===== config.mk =====
export PLATFORM = ihp-sg13g2
export DESIGN_NAME = regfile_wr_arbiter_flat
export DESIGN_NICKNAME = d
export VERILOG_FILES = /design/src/rtl/regfile_wr_arbiter_pkg.sv /design/src/rtl/regfile_wr_arbiter_if.sv /design/src/rtl/regarb_fifo.sv /design/src/rtl/regfile_wr_arbiter.sv /design/src/flat_wrapper.sv
export SDC_FILE = /design/constraint.sdc
export NUM_CORES = 1
export LEC_CHECK = 0
export BUFFER_PORTS_ARGS = -buffer_cell sg13g2_buf_2
export CAP_MARGIN = 20
export CORE_ASPECT_RATIO = 1.5
export CORE_UTILIZATION = 28
export DETAILED_ROUTE_END_ITERATION = 10
export PLACE_DENSITY = 0.45
export SYNTH_ARGS = -nofsm -noshare
export SYNTH_HDL_FRONTEND = slang
export SYNTH_SLANG_ARGS = --single-unit

===== constraint.sdc =====
create_clock -name clk -period 3.5 [get_ports clk]
set_clock_uncertainty 0.15 [all_clocks]
set_input_delay 0.175 -clock clk [delete_from_list [all_inputs] [get_ports clk]]
set_output_delay 0.175 -clock clk [all_outputs]
set_load 0.01 [all_outputs]

===== src/rtl/regfile_wr_arbiter_pkg.sv =====
// regfile_wr_arbiter_pkg: register-file widths and arbiter defaults (the defines.v set), plus the buffered write entry type.
`ifndef REGARB_DEFINES_SV
`define REGARB_DEFINES_SV
`define RstEnable     1'b1
`define WriteEnable   1'b1
`define ZeroWord      32'h0000_0000
`define RegBus        31:0
`define RegAddrBus    4:0
`define RegArbDepth   2
`define RegArbMaxWait 4
`endif

package regfile_wr_arbiter_pkg;
    typedef logic [`RegAddrBus] reg_addr_t;
    typedef logic [`RegBus]     reg_data_t;
    typedef struct packed {
        reg_addr_t waddr;
        reg_data_t wdata;
    } wr_entry_t;
endpackage


===== src/rtl/regfile_wr_arbiter_if.sv =====
// regfile_wr_arbiter_if: writeback sources, register-file port and decode hazard signals of the write arbiter.
interface regfile_wr_arbiter_if #(parameter int DEPTH = `RegArbDepth);
    import regfile_wr_arbiter_pkg::*;
    logic                   a_we;
    reg_addr_t              a_waddr;
    reg_data_t              a_wdata;
    logic                   b_valid;
    logic                   b_ready;
    reg_addr_t              b_waddr;
    reg_data_t              b_wdata;
    logic                   we;
    reg_addr_t              waddr;
    reg_data_t              wdata;
    reg_addr_t              qaddr1;
    reg_addr_t              qaddr2;
    logic                   qhit1;
    logic                   qhit2;
    logic                   stall_req;
    logic [$clog2(DEPTH):0] buf_count;
    modport master (
        output a_we, a_waddr, a_wdata, b_valid, b_waddr, b_wdata, qaddr1, qaddr2,
        input  b_ready, we, waddr, wdata, qhit1, qhit2, stall_req, buf_count
    );
    modport slave (
        input  a_we, a_waddr, a_wdata, b_valid, b_waddr, b_wdata, qaddr1, qaddr2,
        output b_ready, we, waddr, wdata, qhit1, qhit2, stall_req, buf_count
    );
endinterface


===== src/rtl/regarb_fifo.sv =====
// regarb_fifo: synchronous FIFO of pending {waddr,wdata} writes with per-entry address/valid taps for hazard checks.
module regarb_fifo
    import regfile_wr_arbiter_pkg::*;
#(
    parameter int DEPTH = 2
) (
    input  logic                   clk,
    input  logic                   rst,
    input  logic                   i_push,
    input  logic                   i_pop,
    input  wr_entry_t              i_din,
    output logic                   o_full,
    output logic                   o_empty,
    output logic [$clog2(DEPTH):0] o_count,
    output wr_entry_t              o_head,
    output reg_addr_t [DEPTH-1:0]  o_ent_addr,
    output logic [DEPTH-1:0]       o_ent_vld
);
    localparam int AW = $clog2(DEPTH);
    localparam int CW = AW + 1;
    wr_entry_t        r_mem [DEPTH];
    logic [AW-1:0]    r_wp, r_rp;
    logic [CW-1:0]    r_cnt;
    logic [DEPTH-1:0] r_vld;
    always_ff @(posedge clk or posedge rst)
        if (rst == `RstEnable) begin
            r_wp  <= '0;
            r_rp  <= '0;
            r_cnt <= '0;
            r_vld <= '0;
        end else begin
            if (i_push) r_wp <= r_wp + AW'(1);
            if (i_pop) r_rp <= r_rp + AW'(1);
            if (i_pop) r_vld[r_rp] <= 1'b0;
            if (i_push) r_vld[r_wp] <= 1'b1;
            r_cnt <= r_cnt + CW'(i_push) - CW'(i_pop);
        end
    // Payload needs no reset: the valid bits alone decide what is buffered.
    always_ff @(posedge clk)
        if (i_push) r_mem[r_wp] <= i_din;
    for (genvar g = 0; g < DEPTH; g++) begin : g_tap
        assign o_ent_addr[g] = r_mem[g].waddr;
    end
    assign o_full    = r_cnt == CW'(DEPTH);
    assign o_empty   = r_cnt == '0;
    assign o_count   = r_cnt;
    assign o_head    = r_mem[r_rp];
    assign o_ent_vld = r_vld;
endmodule


===== src/rtl/regfile_wr_arbiter.sv =====
// regfile_wr_arbiter: shares the register-file write port between pipeline writeback (A, priority) and buffered long-latency results (B).
// Define REGARB_STATS_EN to add the conflict_cnt / stall_cnt statistics outputs.
module regfile_wr_arbiter
    import regfile_wr_arbiter_pkg::*;
#(
    parameter int DEPTH    = `RegArbDepth,
    parameter int MAX_WAIT = `RegArbMaxWait
) (
    input  logic                 clk,
    input  logic                 rst,
    regfile_wr_arbiter_if.slave  bus
`ifdef REGARB_STATS_EN
    ,
    output logic [31:0]          conflict_cnt,
    output logic [31:0]          stall_cnt
`endif
);
    localparam int WW = $clog2(MAX_WAIT + 1);
    logic                   w_full, w_empty, w_push, w_pop;
    logic [$clog2(DEPTH):0] w_count;
    wr_entry_t              w_head, w_din;
    reg_addr_t [DEPTH-1:0]  w_ent_addr;
    logic [DEPTH-1:0]       w_ent_vld;
    logic [WW-1:0]          r_wait, w_wait_nxt;
    logic                   r_stall;

    // Writes to r0 complete the handshake but are never buffered.
    assign w_push = bus.b_valid && bus.b_ready && (bus.b_waddr != '0);
    assign w_pop  = !bus.a_we && !w_empty;
    assign w_din  = '{waddr: bus.b_waddr, wdata: bus.b_wdata};

    regarb_fifo #(.DEPTH(DEPTH)) u_fifo (
        .clk        (clk),
        .rst        (rst),
        .i_push     (w_push),
        .i_pop      (w_pop),
        .i_din      (w_din),
        .o_full     (w_full),
        .o_empty    (w_empty),
        .o_count    (w_count),
        .o_head     (w_head),
        .o_ent_addr (w_ent_addr),
        .o_ent_vld  (w_ent_vld)
    );

    assign w_wait_nxt = (w_pop || w_empty) ? '0 :
                        (bus.a_we && r_wait != WW'(MAX_WAIT)) ? r_wait + WW'(1) : r_wait;
    always_ff @(posedge clk or posedge rst)
        if (rst == `RstEnable) begin
            r_wait  <= '0;
            r_stall <= 1'b0;
        end else begin
            r_wait  <= w_wait_nxt;
            r_stall <= w_wait_nxt == WW'(MAX_WAIT);
        end

    assign bus.b_ready   = !rst && !w_full;
    assign bus.we        = !rst && (bus.a_we || !w_empty);
    assign bus.waddr     = rst ? '0 : bus.a_we ? bus.a_waddr : w_empty ? '0 : w_head.waddr;
    assign bus.wdata     = rst ? `ZeroWord : bus.a_we ? bus.a_wdata : w_empty ? `ZeroWord : w_head.wdata;
    assign bus.stall_req = r_stall;
    assign bus.buf_count = w_count;

    always_comb begin
        bus.qhit1 = 1'b0;
        bus.qhit2 = 1'b0;
        for (int i = 0; i < DEPTH; i++) begin
            bus.qhit1 = bus.qhit1 || (w_ent_vld[i] && w_ent_addr[i] == bus.qaddr1);
            bus.qhit2 = bus.qhit2 || (w_ent_vld[i] && w_ent_addr[i] == bus.qaddr2);
        end
        bus.qhit1 = bus.qhit1 && !rst && bus.qaddr1 != '0;
        bus.qhit2 = bus.qhit2 && !rst && bus.qaddr2 != '0;
    end

`ifdef REGARB_STATS_EN
    always_ff @(posedge clk or posedge rst)
        if (rst == `RstEnable) begin
            conflict_cnt <= '0;
            stall_cnt    <= '0;
        end else begin
            if (bus.a_we && !w_empty) conflict_cnt <= conflict_cnt + 32'd1;
            if (r_stall) stall_cnt <= stall_cnt + 32'd1;
        end
`endif
endmodule


===== src/flat_wrapper.sv =====
// flat-port wrapper written by rule: the top's interface ports become plain ports
module regfile_wr_arbiter_flat import regfile_wr_arbiter_pkg::*;
#(
    parameter int DEPTH    = `RegArbDepth,
    parameter int MAX_WAIT = `RegArbMaxWait
)
  (clk, rst, bus_a_we, bus_a_waddr, bus_a_wdata, bus_b_valid, bus_b_waddr, bus_b_wdata, bus_qaddr1, bus_qaddr2, bus_b_ready, bus_we, bus_waddr, bus_wdata, bus_qhit1, bus_qhit2, bus_stall_req, bus_buf_count);
  regfile_wr_arbiter_if #(.DEPTH(DEPTH)) bus_i ();
  input  logic clk;
  input  logic rst;
  input wire logic [$bits(bus_i.a_we)-1:0] bus_a_we;
  input wire logic [$bits(bus_i.a_waddr)-1:0] bus_a_waddr;
  input wire logic [$bits(bus_i.a_wdata)-1:0] bus_a_wdata;
  input wire logic [$bits(bus_i.b_valid)-1:0] bus_b_valid;
  input wire logic [$bits(bus_i.b_waddr)-1:0] bus_b_waddr;
  input wire logic [$bits(bus_i.b_wdata)-1:0] bus_b_wdata;
  input wire logic [$bits(bus_i.qaddr1)-1:0] bus_qaddr1;
  input wire logic [$bits(bus_i.qaddr2)-1:0] bus_qaddr2;
  output wire logic [$bits(bus_i.b_ready)-1:0] bus_b_ready;
  output wire logic [$bits(bus_i.we)-1:0] bus_we;
  output wire logic [$bits(bus_i.waddr)-1:0] bus_waddr;
  output wire logic [$bits(bus_i.wdata)-1:0] bus_wdata;
  output wire logic [$bits(bus_i.qhit1)-1:0] bus_qhit1;
  output wire logic [$bits(bus_i.qhit2)-1:0] bus_qhit2;
  output wire logic [$bits(bus_i.stall_req)-1:0] bus_stall_req;
  output wire logic [$bits(bus_i.buf_count)-1:0] bus_buf_count;
  assign bus_i.a_we = bus_a_we;
  assign bus_i.a_waddr = bus_a_waddr;
  assign bus_i.a_wdata = bus_a_wdata;
  assign bus_i.b_valid = bus_b_valid;
  assign bus_i.b_waddr = bus_b_waddr;
  assign bus_i.b_wdata = bus_b_wdata;
  assign bus_i.qaddr1 = bus_qaddr1;
  assign bus_i.qaddr2 = bus_qaddr2;
  assign bus_b_ready = bus_i.b_ready;
  assign bus_we = bus_i.we;
  assign bus_waddr = bus_i.waddr;
  assign bus_wdata = bus_i.wdata;
  assign bus_qhit1 = bus_i.qhit1;
  assign bus_qhit2 = bus_i.qhit2;
  assign bus_stall_req = bus_i.stall_req;
  assign bus_buf_count = bus_i.buf_count;
  regfile_wr_arbiter #(.DEPTH(DEPTH), .MAX_WAIT(MAX_WAIT)) u_core (.clk(clk), .rst(rst), .bus(bus_i));
endmodule

# After elaboration in Yosys (flattened, before gate mapping)
# Memory sizes are Yosys's and may differ from the RTL's.
# Index checks and enable logic that the tools add are counted.
dict set report totals {
  register_bits 10
  ram_bits 74
  inputBits 88
  out_inout_bits 44
  word_cells 70
  mem_count 1
}
dict set report classes {
  addsub 5
  order_cmp 4
  eq_ne 7
  mux 16
  n_bitwise 3
  reduce_logical 28
}
# name depth word_bits rd rd_ports_with_merged_regs write_ports line
set memory_table {}
lappend memory_table {u_core.u_fifo.r_mem 2 37 3 0 1 regarb_fifo.sv:21} ;# wr_entry_t r_mem [DEPTH];
# cell count
set op_table {}
lappend op_table {{2-to-1 mux 32 bit} 3}
lappend op_table {{== test 5 bit} 4}
lappend op_table {{logical AND 1 bit} 16}
lappend op_table {{2-to-1 mux 5 bit} 3}
lappend op_table {{nonzero test 5 bit} 3}
lappend op_table {{2-to-1 mux 3 bit} 2}
lappend op_table {{zero test 1 bit} 4}
lappend op_table {{logical OR 1 bit} 4}
lappend op_table {{< comparator 1 x 2 -> 1 bit, second input constant} 2}
lappend op_table {{2-to-1 mux 1 bit} 4}
lappend op_table {{2-to-1 mux 2 bit} 2}
lappend op_table {{adder 3 x 1 -> 3 bit, second input constant} 1}
lappend op_table {{== test 3 bit, second input constant} 1}
lappend op_table {{inequality test 3 bit, second input constant} 1}
lappend op_table {{adder 1 bit, second input constant} 2}
lappend op_table {{adder 2 x 1 -> 2 bit} 1}
lappend op_table {{AND 2 bit} 1}
lappend op_table {{demux 1 bit (select 1 bit)} 2}
lappend op_table {{== test 2 bit, second input constant} 1}
lappend op_table {{>= comparator 1 bit, second input constant} 2}
lappend op_table {{zero test 2 bit} 1}
lappend op_table {{NOT 2 bit} 1}
lappend op_table {{bitwise OR 2 bit} 1}
lappend op_table {{subtractor 2 x 1 -> 2 bit} 1}

# Logic depth before layout (Yosys ltp)
# Gate-level depths: netlist of run 1.
dict set report depth {
  depth_word 9
  ltp_mapped 8
  ltp_nobuf 4
}

# Hierarchy
# Synthesis of run 1 repeated with hierarchy kept, for this count alone.
dict set report unflattened {
  hier_cells 378
  area_unflattened_um2 8001.9
}
# mod instances cells_each area_each_um2 seq_area_each_um2
set by_module_without_submodules {}
lappend by_module_without_submodules {regarb_fifo 1 233 6397.5 3919.1}
lappend by_module_without_submodules {regfile_wr_arbiter 1 145 1604.3 196.0}

# Worst setup path before layout of run 1
# OpenSTA, ideal clock, no wires.
dict set report synth_path {
  path_kind {register to register}
  start {reg u_core.u_fifo.r_cnt[0] (netlist: u_core.u_fifo.o_count[0])}
  end {mem u_core.u_fifo.r_mem[1][36] in the netlist's numbering}
  setup_time_ps 118
  arrival_time_ps 976
  required_ps 3232
  slack_ps 2256
  stages_incl_launch_ff 8
  path_buffers 3
  period_less_slack_ps 1244
  cell_sequence {dfrbpq_1 > nand2b_2 > and2_2 > nand4_1 > buf_4 > buf_16 > buf_16 > mux2_1}
}
dict set report synth_between {
  elab_chain_len 7
}
# element line
set synth_lines {}
lappend synth_lines {{from (decl)} regarb_fifo.sv:23} ;# logic [CW-1:0] r_cnt;
lappend synth_lines {{from (signal assigned)} regarb_fifo.sv:36} ;# r_cnt <= r_cnt + CW'(i_push) - CW'(i_pop);
lappend synth_lines {{== test 2 bit} regarb_fifo.sv:44} ;# assign o_full = r_cnt == CW'(DEPTH);
lappend synth_lines {{zero test 1 bit} regfile_wr_arbiter.sv:57} ;# assign bus.b_ready = !rst && !w_full;
lappend synth_lines {{logical AND 1 bit} regfile_wr_arbiter.sv:57}
lappend synth_lines {{named net bus_b_ready} flat_wrapper.sv:19} ;# output wire logic [$bits(bus_i.b_ready)-1:0] bus_b_ready;
lappend synth_lines {{logical AND 1 bit (2 in a row)} regfile_wr_arbiter.sv:28} ;# assign w_push = bus.b_valid && bus.b_ready && (bus.b_waddr != '0);
lappend synth_lines {{2-to-1 mux 1 bit} regarb_fifo.sv:40} ;# if (i_push) r_mem[r_wp] <= i_din;
lappend synth_lines {{2-to-1 mux 1 bit (not written as such)} regarb_fifo.sv:40}
lappend synth_lines {{to (decl)} regarb_fifo.sv:21}
# The timed path passes the listed nets, and every way through them passes these cells.

# Worst setup path after layout of run 1
dict set report layout_path {
  start {reg u_core.u_fifo.r_cnt[1] (netlist: u_core.u_fifo.o_count[1])}
  end {out bus_wdata[13]}
}
dict set report layout_between {
  elab_chain_len 4
}
# element line
set layout_lines {}
lappend layout_lines {{zero test 2 bit} regarb_fifo.sv:45} ;# assign o_empty = r_cnt == '0;
lappend layout_lines {{2-to-1 mux 32 bit (3 in a row)} regfile_wr_arbiter.sv:60} ;# assign bus.wdata = rst ? `ZeroWord : bus.a_we ? bus.a_wdata : w_empty ? `ZeroWord : w_head.wdata;
lappend layout_lines {{to (decl)} flat_wrapper.sv:22} ;# output wire logic [$bits(bus_i.wdata)-1:0] bus_wdata;
# No other way between the ends.

==> reports/results.md, run 1 <==
- **vias in the first global route** 3823
- **clock edge transition at the registers on the reported setup and hold paths** 30 ps
- **WP data arrival** 1790 ps
- **Detail Route Antenna Nets** 0
- **path class of the lowest-slack min-delay path** input port to flip-flop
- **Gate Count Post-Synth** 373
- **type of element capturing the critical path** primary output
- **post-route clock period utilization** 60.52%
- **DRC** 0
- **Crit path required time** 3170 ps
- **count of state elements after synthesis** 84
- **worst slew margin relative to its limit** 77.34%
- **final routed wirelength across all metal layers** 17.85 mm
- **drt first pass iters** 4
- **violated checks** fanout limit
- **total gr overflow** 0
- **hold path startpoint** bus_a_we
- **worst-case clock buffer depth** 2
- **Synth area leaders** sg13g2_dfrbpq_1, sg13g2_mux2_1, sg13g2_a22oi_1, sg13g2_nor2_1, sg13g2_xor2_1
- **share of the synthesized area in the top cell type** 51.07%
- **count of input and output buffers** 131
- **Mapped Area** 8060 um2
- **Pleak** 1147 nW
- **pin count of the biggest net entering global routing** 17
- **starting utilization of the core area** 28.56%
- **post-synth cell types** 32
- **Final setup violation count** 0
- **Worst Hold End** u_core.u_fifo.r_rp
- **start-to-end type of the worst setup path** flip-flop to primary output
- **vertical die dimension** 242.8 um
- **area of the die** 42130 um2
- **global routing usage summed across all routing layers** 5.810%
- **I/O pin cnt** 132
- **Area growth syn-to-layout** 37.35%
- **Critical Path Start Type** flip-flop
- **RSZ-0062 raised after global routing** false
- **number of hold violations in the final report** 0
- **area post-placement** 9618 um2
- **register-to-register setup slack** 1550 ps
- **CTS H-tree depth** 4
- **master cell of the clock root buffer** sg13g2_buf_8
- **num rows** 54
- **synthesized area divided by synthesized cell count** 21.61 um2
- **final-stage net count** 729
- **list of most frequent post-synthesis cells** sg13g2_mux2_1, sg13g2_dfrbpq_1, sg13g2_nor2_1
- **clock tree from TritonCTS** done
- **violation count after the first detailed-routing iteration** 108
- **Highest Clock Rate** 472.1 MHz
- **worst hold stages** 3
- **outcome** complete, but fails checks
- **Critical Path Fanout Max** 8
- **number of antenna violations at the first check in global routing** 0
- **worst reg2reg endpoint** u_core.u_fifo.r_mem[1][12]
- **sink count of the clock tree** 84
- **clock network latency to the later pin of the worst-skew pair** 290 ps
- **Post-Route Setup TNS** 0 ps
- **DIE WIDTH** 173.5 um
- **Pins Over Slew Limit** 0
- **Tmin final** 2118 ps
- **first-pass GRT wire length** 27.14 mm
- **maximum ir drop on the vdd rail** 0.003075 V
- **Layout Cell Area excl Fill** 11070 um2
- **placed wire-length estimate** 14.37 mm
- **Tapcells** 0
- **total of max-cap violations** 0
- **detailed-route wire length per cell** 27.42 um
- **number of warnings printed during yosys synthesis** 1
- **worst-margin pin slew** 568.2 ps
- **fillcell total** 1754
- **dominant cell type by area after synthesis** sg13g2_dfrbpq_1
- **worst reg2reg path depth** 6
- **total vias in the final route** 3394
- **Core Box Area** 28220 um2
- **sequential fraction of the synthesis area** 51.07%
- **top flip-flop cell by instance count after synthesis** sg13g2_dfrbpq_1
- **last weighted congestion value of the routability-driven placer** 0.5064
- **number of buffers created by CTS** 17
- **total power divided by cell area** 369.1 nW/um2
- **top-count cell post-synth** sg13g2_mux2_1
- **max-fanout violation count** 1
- **proportion of layout cells with a drive suffix above 1** 23.50%
- **diode insertion count for antenna repair** 0
- **post-DR vias/cell** 5.214
- **worst flop-to-flop path startpoint** u_core.u_fifo.o_count[0]
## logic make-up after synthesis
group	after synthesis	synth area share, %
other cells	1	0.09007
simple gates	70	7.408
buf+inv	35	5.584
xor+xnor	25	4.503
compound gates	47	6.355
flops	84	51.07
mux	111	24.99
## sequential cells by signal (all words and copies together) (netlist names)
signal and flops:
u_core.u_fifo.r_wp 1, u_core.r_wait 3, u_core.u_fifo.r_rp 1, u_core.u_fifo.o_count 2, u_core.bus.stall_req 1, u_core.u_fifo.r_mem 74
u_core.u_fifo.o_ent_vld 2
## layout by cell type (no fill, tap or decap), drive strengths merged
cell type    instances
inv                 19
xor2                20
a22oi               37
o21ai                3
nand4                2
or4                  1
a21oi                3
nor2                45
a21o                 1
dfrbpq              84
mux2               111
a221oi               3
nor4                 7
nand3                5
xnor2                5
nor2b                1
or2                  1
and2                 2
dlygate4sd3         39
tiehi               74
nand2b               2
nand2                2
buf                182
nor3                 2
## final cells by class
| type | instances | area (um2) | share of cell area (%) |
|---|---|---|---|
| inverters | 7 | 43.55 | 0.3934 |
| tie cells | 74 | 537.1 | 4.852 |
| multi-input cells | 253 | 3487 | 31.50 |
| clock inverters | 12 | 65.32 | 0.5901 |
| flip-flops and latches | 84 | 4115 | 37.17 |
| repair buffers | 204 | 2072 | 18.72 |
| clock buffers | 17 | 749.3 | 6.769 |
## worst max path at each step
stage / start / endpoint / slack (ps) / cells past startpoint
CTS: u_core.u_fifo.o_count[1] / bus_wdata[13] / 1320 / 8
global route: u_core.u_fifo.o_count[1] / bus_wdata[14] / 1160 / 8
finish: u_core.u_fifo.o_count[1] / bus_wdata[13] / 1380 / 8
floorplan: u_core.u_fifo.o_count[0] / u_core.u_fifo.r_mem[1][36] / 2260 / 7
detailed placement: u_core.u_fifo.o_count[0] / u_core.u_fifo.r_mem[1][12] / 1530 / 6
global placement: u_core.u_fifo.o_count[0] / u_core.u_fifo.r_mem[1][11] / 1580 / 6
## where the power goes
part | switching, mW | internal, mW
sequential | 0.196 | 1.92
clock | 0.312 | 0.693
combinational | 0.352 | 0.613
## critical path, stage by stage (launching register included)
cell and delay [ps]:
sg13g2_dfrbpq_1 240, sg13g2_nor2_1 90, sg13g2_nor2_1 220, sg13g2_buf_1 270, sg13g2_buf_1 200, sg13g2_buf_1 210
sg13g2_a22oi_1 100, sg13g2_nor2_1 70, sg13g2_buf_2 100
## what timing repair did
item	4_1_cts	5_1_grt
endpoints found under the hold margin	77	0
resized for setup	0	0
setup buffers	0	0
hold buffers	39	0
setup endpoints to repair	0	0
## per-stage QoR
step	hold slack (ps)	cells	setup slack (ps)	total power, mW	util, %
6_report	102.3	651	1382	4.086	39.23
5_1_grt	102.9	651	1161	4.294	39.23
4_1_cts	82.92	651	1318	4.146	39.23
3_5_place_dp	145.6	583	1526	3.092	34.09
3_3_place_gp	135.5	583	1575	3.081	34.09
2_1_floorplan	123.8	446	2256	2.824	-
## metal layers
metal	vias to the layer above	wire, um	GRT usage, %
Metal2	1491	10150	15.37
Metal5	-	0	0
Metal3	25	7333	8.558
Metal1	1878	-	-
Metal4	0	366	0.1736
Power figures use the tool's default switching activity.
==> run 2: changes to the inputs <==
clock period = 2 ns   (was 3.5 ns; I/O delays follow)
==> reports/results.md, run 2 (synthesized netlist as in run 1, its figures left out) <==
- **outcome** complete, but fails checks, unchanged
- **violated checks** fanout limit, unchanged
- **sink count of the clock tree** 84, unchanged
- **starting utilization of the core area** 28.56%, unchanged
- **start-to-end type of the worst setup path** flip-flop to primary output, unchanged
- **WP data arrival** 1520 ps, was 1790 ps
- **pre-CTS WS** 438.7 ps, was 1526 ps
- **Tapcells** 0, unchanged
- **clock tree from TritonCTS** done, unchanged
- **Crit path required time** 1750 ps, was 3170 ps
- **vias in the first global route** 3850, was 3823
- **violation count after the first detailed-routing iteration** 96, was 108
- **maximum ir drop on the vdd rail** 0.01120 V, was 0.003075 V
- **number of hold violations in the final report** 0, unchanged
- **number of antenna violations at the first check in global routing** 0, unchanged
- **type of element capturing the critical path** primary output, unchanged
- **Core Box Area** 28220 um2, unchanged
- **DIE WIDTH** 173.5 um, unchanged
- **worst-case clock buffer depth** 2, unchanged
- **post-route clock period utilization** 88.68%
- **number of buffers created by CTS** 17, unchanged
- **Critical Path Fanout Max** 8, unchanged
- **total vias in the final route** 3461, was 3394
- **vertical die dimension** 242.8 um, unchanged
- **Worst Hold Margin** 123.9 ps, was 102.3 ps
- **most used cells in the layout excluding fill and tap cells** sg13g2_buf_2, sg13g2_mux2_1, sg13g2_dfrbpq_1, unchanged
- **post-DR vias/cell** 5.300, was 5.214
- **Tmin final** 1774 ps
- **drt first pass iters** 4, unchanged
- **last weighted congestion value of the routability-driven placer** 0.5088, was 0.5064
- **Area growth syn-to-layout** 37.89%, was 37.35%
- **register with the most flip-flops** u_core.u_fifo.r_mem, unchanged
- **global routing usage summed across all routing layers** 5.976%, was 5.810%
- **max-fanout violation count** 1, unchanged
- **area of the die** 42130 um2, unchanged
- **largest registers** u_core.u_fifo.r_mem (74), u_core.r_wait (3), unchanged
- **total power divided by cell area** 647.8 nW/um2, was 369.1 nW/um2
- **Pins Over Slew Limit** 0, unchanged
- **Critical Path Start Type** flip-flop, unchanged
- **num rows** 54, unchanged
- **detailed-route wire length per cell** 28.18 um, was 27.42 um
- **number of flip-flops in the largest register** 74, unchanged
- **worst-margin pin slew** 286.6 ps, was 568.2 ps
- **clock edge transition at the registers on the reported setup and hold paths** 30 ps, about the same
- **total gr overflow** 0, unchanged
- **final routed wirelength across all metal layers** 18.40 mm, was 17.85 mm
- **master cell of the clock root buffer** sg13g2_buf_8, unchanged
- **Post-Route Setup TNS** 0 ps, unchanged
- **first-pass GRT wire length** 27.63 mm, was 27.14 mm
- **diode insertion count for antenna repair** 0, unchanged
- **worst hold stages** 4, was 3
- **most common cell after layout, fill and taps aside** sg13g2_buf_2, unchanged
- **CTS H-tree depth** 4, unchanged
- **Final setup violation count** 0, unchanged
- **DRC** 0, unchanged
- **number of setup buffers added after CTS** 0, unchanged
- **Pleak** 1140 nW, was 1147 nW
- **clock network latency to the later pin of the worst-skew pair** 290 ps, about the same
- **worst reg2reg path depth** 6, unchanged
- **final worst setup slack** 226.3 ps, was 1382 ps
- **path class of the lowest-slack min-delay path** input port to flip-flop, unchanged
- **proportion of layout cells with a drive suffix above 1** 24.50%, was 23.50%
- **RSZ-0062 raised after global routing** false, unchanged
- **total of max-cap violations** 0, unchanged
- **final-stage net count** 731, was 729
- **pin count of the biggest net entering global routing** 17, unchanged
- **post-cts repair resize count** 0, unchanged
- **Detail Route Antenna Nets** 0, unchanged
- **placed wire-length estimate** 14.55 mm, was 14.37 mm
- **count of input and output buffers** 131, unchanged
- **Highest Clock Rate** 563.8 MHz
- **I/O pin cnt** 132, unchanged
- **number of buffers inserted for hold repair after clock tree synthesis** 39, unchanged
- **worst slew margin relative to its limit** 88.57%, was 77.34%
[run 2: worst paths after layout]
check | from | endpoint | slack, ps
hold reg to reg | u_core.u_fifo.r_wp | u_core.u_fifo.r_wp | 150
max in group asynchronous | rst | u_core.u_fifo.r_wp | 1090
setup / recovery | u_core.u_fifo.o_count[0] | bus_wdata[3] | 230
min in group asynchronous | rst | u_core.u_fifo.o_ent_vld[1] | 330
setup reg to reg | u_core.u_fifo.o_count[0] | u_core.u_fifo.r_mem[0][9] | 460
hold / removal | bus_a_we | u_core.u_fifo.o_count[1] | 120
[run 2: critical path, cell delays in order (launching register included)]
cell and delay, ps:
sg13g2_dfrbpq_1 250, sg13g2_nor2_1 70, sg13g2_nor2_1 230, sg13g2_buf_4 230, sg13g2_buf_1 180, sg13g2_a22oi_1 90
sg13g2_nor2_1 70, sg13g2_buf_2 100
[run 2: where the power goes]
group | internal [mW] | switching, mW
registers | 3.36 | 0.336
clock network | 1.21 | 0.564
logic | 1.09 | 0.635
[run 2: area by class of cell]
class | instances | area [um2]
clock buffers | 17 | 749.3
clock inverters | 12 | 65.32
fillers | 1782 | 17100
inverters | 7 | 43.55
multi-input cells | 253 | 3487
flip-flops and latches | 84 | 4115
tie cells | 74 | 537.1
repair buffers | 206 | 2116
[run 2: through the flow]
stage	utilization [%]	power [mW]	instances	instance area [um2]
after global placement	34.24	5.404	585	9662
final	39.38	7.199	653	11110
after CTS	39.38	7.293	653	11110
after global routing	39.38	7.557	653	11110
after floorplan	-	4.941	446	8589
after detailed placement	34.24	5.428	585	9662
[run 2: metal layers]
| layer | routed length, um | vias up | GRT usage (%) | part of all wire (%) |
|---|---|---|---|---|
| Metal1 | - | 1883 | - | - |
| Metal4 | 36 | 0 | 0 | 0.20 |
| Metal5 | 0 | - | 0 | 0 |
| Metal2 | 10480 | 1568 | 15.60 | 57 |
| Metal3 | 7883 | 10 | 9.095 | 43 |
==> run 3: changes to the inputs <==
CORE_UTILIZATION = 45   (was 28)
PLACE_DENSITY = 0.67   (was 0.45)
==> reports/results.md, run 3 (synthesized netlist as in run 1, its figures left out) <==
- **most used cells in the layout excluding fill and tap cells** sg13g2_buf_2, sg13g2_mux2_1, sg13g2_dfrbpq_1, unchanged
- **most common cell after layout, fill and taps aside** sg13g2_buf_2, unchanged
- **worst flop-to-flop path startpoint** u_core.u_fifo.o_count[0], unchanged
- **startpoint of the most critical setup path** u_core.u_fifo.o_count[1], was u_core.u_fifo.o_count[0]
- **CTS H-tree depth** 4, unchanged
- **hold path startpoint** bus_a_we, unchanged
- **Detail Route Antenna Nets** 0, unchanged
- **relative contribution of sequential cells to total power** 51.9%, was 51.3%
- **Core Box Area** 17300 um2, was 28220 um2
- **total power divided by cell area** 643.6 nW/um2, was 647.8 nW/um2
- **final routed wirelength across all metal layers** 17.28 mm, was 18.40 mm
- **clock network fraction of design power** 24.4%, was 24.7%
- **post-route clock period utilization** 87.00%, was 88.68%
- **Worst Hold Margin** 57.02 ps, was 123.9 ps
- **Worst path most repeated cell** sg13g2_nor2_1, unchanged
- **worst hold stages** 4, unchanged
- **first-pass GRT wire length** 26.43 mm, was 27.63 mm
- **clock edge transition at the registers on the reported setup and hold paths** 30 ps, about the same
- **area post-placement** 9673 um2, was 9662 um2
- **Net Sw Frac** 21.06%, was 21.33%
- **fillcell total** 858, was 1782
- **WP data arrival** 1490 ps, was 1520 ps
- **vias in the first global route** 3796, was 3850
- **Critical Path Start Type** flip-flop, unchanged
- **Pins Over Slew Limit** 0, unchanged
- **number of hold violations in the final report** 0, unchanged
- **Pleak** 470.6 nW, was 1140 nW
- **detailed-route wire length per cell** 26.26 um, was 28.18 um
- **final worst setup slack** 260.0 ps, was 226.3 ps
- **Area growth syn-to-layout** 38.02%, was 37.89%
- **I/O pin cnt** 132, unchanged
- **proportion of layout cells with a drive suffix above 1** 23.56%, was 24.50%
- **total gr overflow** 0, unchanged
- **internal power of the cells** 5.651 mW, was 5.662 mW
- **worst reg2reg path depth** 6, unchanged
- **maximum ir drop on the vdd rail** 0.007431 V, was 0.01120 V
- **area of the die** 28700 um2, was 42130 um2
- **Tapcells** 0, unchanged
- **count of input and output buffers** 131, unchanged
- **standard cell with the maximum stage delay on the critical path** sg13g2_dfrbpq_1, unchanged
- **stage delay of the slowest cell on the critical path** 240 ps, was 250 ps
- **drt first pass iters** 4, unchanged
- **largest registers** u_core.u_fifo.r_mem (74), u_core.r_wait (3), unchanged
- **Critical Path Fanout Max** 8, unchanged
- **clock network latency to the later pin of the worst-skew pair** 290 ps, about the same
- **DIE WIDTH** 144.3 um, was 173.5 um
- **total of max-cap violations** 0, unchanged
- **global routing usage summed across all routing layers** 8.285%, was 5.976%
- **Tmin final** 1740 ps, was 1774 ps
- **placed wire-length estimate** 13.83 mm, was 14.55 mm
- **Final setup violation count** 0, unchanged
- **violation count after the first detailed-routing iteration** 143, was 96
- **master cell of the clock root buffer** sg13g2_buf_8, unchanged
- **Post-Route Setup TNS** 0 ps, unchanged
- **number of buffers created by CTS** 17, unchanged
- **register with the most flip-flops** u_core.u_fifo.r_mem, unchanged
- **final-stage net count** 736, was 731
- **type of element capturing the critical path** primary output, unchanged
- **pre-CTS WS** 442.7 ps, was 438.7 ps
- **worst-case clock buffer depth** 2, unchanged
- **vertical die dimension** 198.9 um, was 242.8 um
- **last weighted congestion value of the routability-driven placer** 0.5485, was 0.5088
- **clock tree from TritonCTS** done, unchanged
- **number of flip-flops in the largest register** 74, unchanged
- **start-to-end type of the worst setup path** flip-flop to primary output, unchanged
- **worst-margin pin slew** 288.6 ps, was 286.6 ps
- **sink count of the clock tree** 84, unchanged
- **ordered cell list for the critical path** nor2_1 > nor2_1 > buf_1 > buf_1 > a22oi_1 > nor2_1 > buf_2, was nor2_1 > nor2_1 > buf_4 > buf_1 > a22oi_1 > nor2_1 > buf_2
- **violated checks** fanout limit, unchanged
- **diode insertion count for antenna repair** 0, unchanged
- **DRC** 0, unchanged
- **register-to-register setup slack** 450 ps, was 460 ps
- **worst slew margin relative to its limit** 88.49%, was 88.57%
- **number of antenna violations at the first check in global routing** 0, unchanged
- **path class of the lowest-slack min-delay path** input port to flip-flop, unchanged
- **Layout Cell Area excl Fill** 11120 um2, was 11110 um2
- **outcome** complete, but fails checks, unchanged
- **num rows** 42, was 54
- **combinational group share of total power** 23.7%, was 24.0%
- **Sw Pwr** 1.508 mW, was 1.536 mW
- **Highest Clock Rate** 574.7 MHz, was 563.8 MHz
- **RSZ-0062 raised after global routing** false, unchanged
- **max-fanout violation count** 1, unchanged
- **post-DR vias/cell** 5.280, was 5.300
- **total vias in the final route** 3474, was 3461
- **Crit path required time** 1750 ps, about the same
- **starting utilization of the core area** 46.59%, was 28.56%
- **pin count of the biggest net entering global routing** 17, unchanged
[run 3: cell count changes in the layout (fill, tap and decap cells not counted)]
cell and change:
sg13g2_buf_1 +10, sg13g2_buf_4 -3, sg13g2_buf_2 -2
[run 3: stage by stage]
stage | total power [mW] | instances | util (%)
5_1_grt | 7.471 | 658 | 64.31
3_5_place_dp | 5.398 | 590 | 55.92
4_1_cts | 7.219 | 658 | 64.31
3_3_place_gp | 5.337 | 590 | 55.92
6_report | 7.159 | 658 | 64.31
2_1_floorplan | 4.941 | 446 | -
[run 3: area by class of cell]
| type | instances | area, um2 | area share (%) |
|---|---|---|---|
| Clock buffer | 17 | 749.3 | 6.736 |
| Clock inverter | 12 | 65.32 | 0.5872 |
| Inverter | 7 | 43.55 | 0.3915 |
| Multi-Input combinational cell | 253 | 3487 | 31.35 |
| Sequential cell | 84 | 4115 | 36.99 |
| Tie cell | 74 | 537.1 | 4.828 |
| Timing Repair Buffer | 211 | 2126 | 19.12 |
[run 3: critical path, delay by kind of cell (launching register included)]
family,cells,cell delay (ps)
AO/OA/AOI/OAI,1,100
buffers and inverters,3,530
flip-flops,1,240
AND/OR/NAND/NOR,3,320
[run 3: repair_timing]
item,CTS,global route
resized for setup,0,0
setup buffers,0,0
hold buffers,39,0
hold endpoints to repair,80,0
[run 3: final timing paths]
path | to
setup / recovery | bus_wdata[25]
hold / removal | u_core.u_fifo.o_ent_vld[0]
setup reg to reg | u_core.u_fifo.r_mem[0][7]
hold reg to reg | u_core.r_wait[0]
max in group asynchronous | u_core.r_wait[0]
min in group asynchronous | u_core.u_fifo.r_rp
[run 3: power groups by stage]
stage	clock [mW]	sequential, mW	combinational [mW]
after floorplan	0	3.59	1.35
after global placement	0	3.71	1.63
after detailed placement	0	3.74	1.65
after CTS	1.78	3.73	1.71
after global routing	1.84	3.78	1.85
final	1.75	3.71	1.70
[run 3: layer usage]
layer	routed length (um)	track usage, %
Metal2	10580	24.01
Metal3	6381	10.93
Metal4	320	0
Metal5	0	0
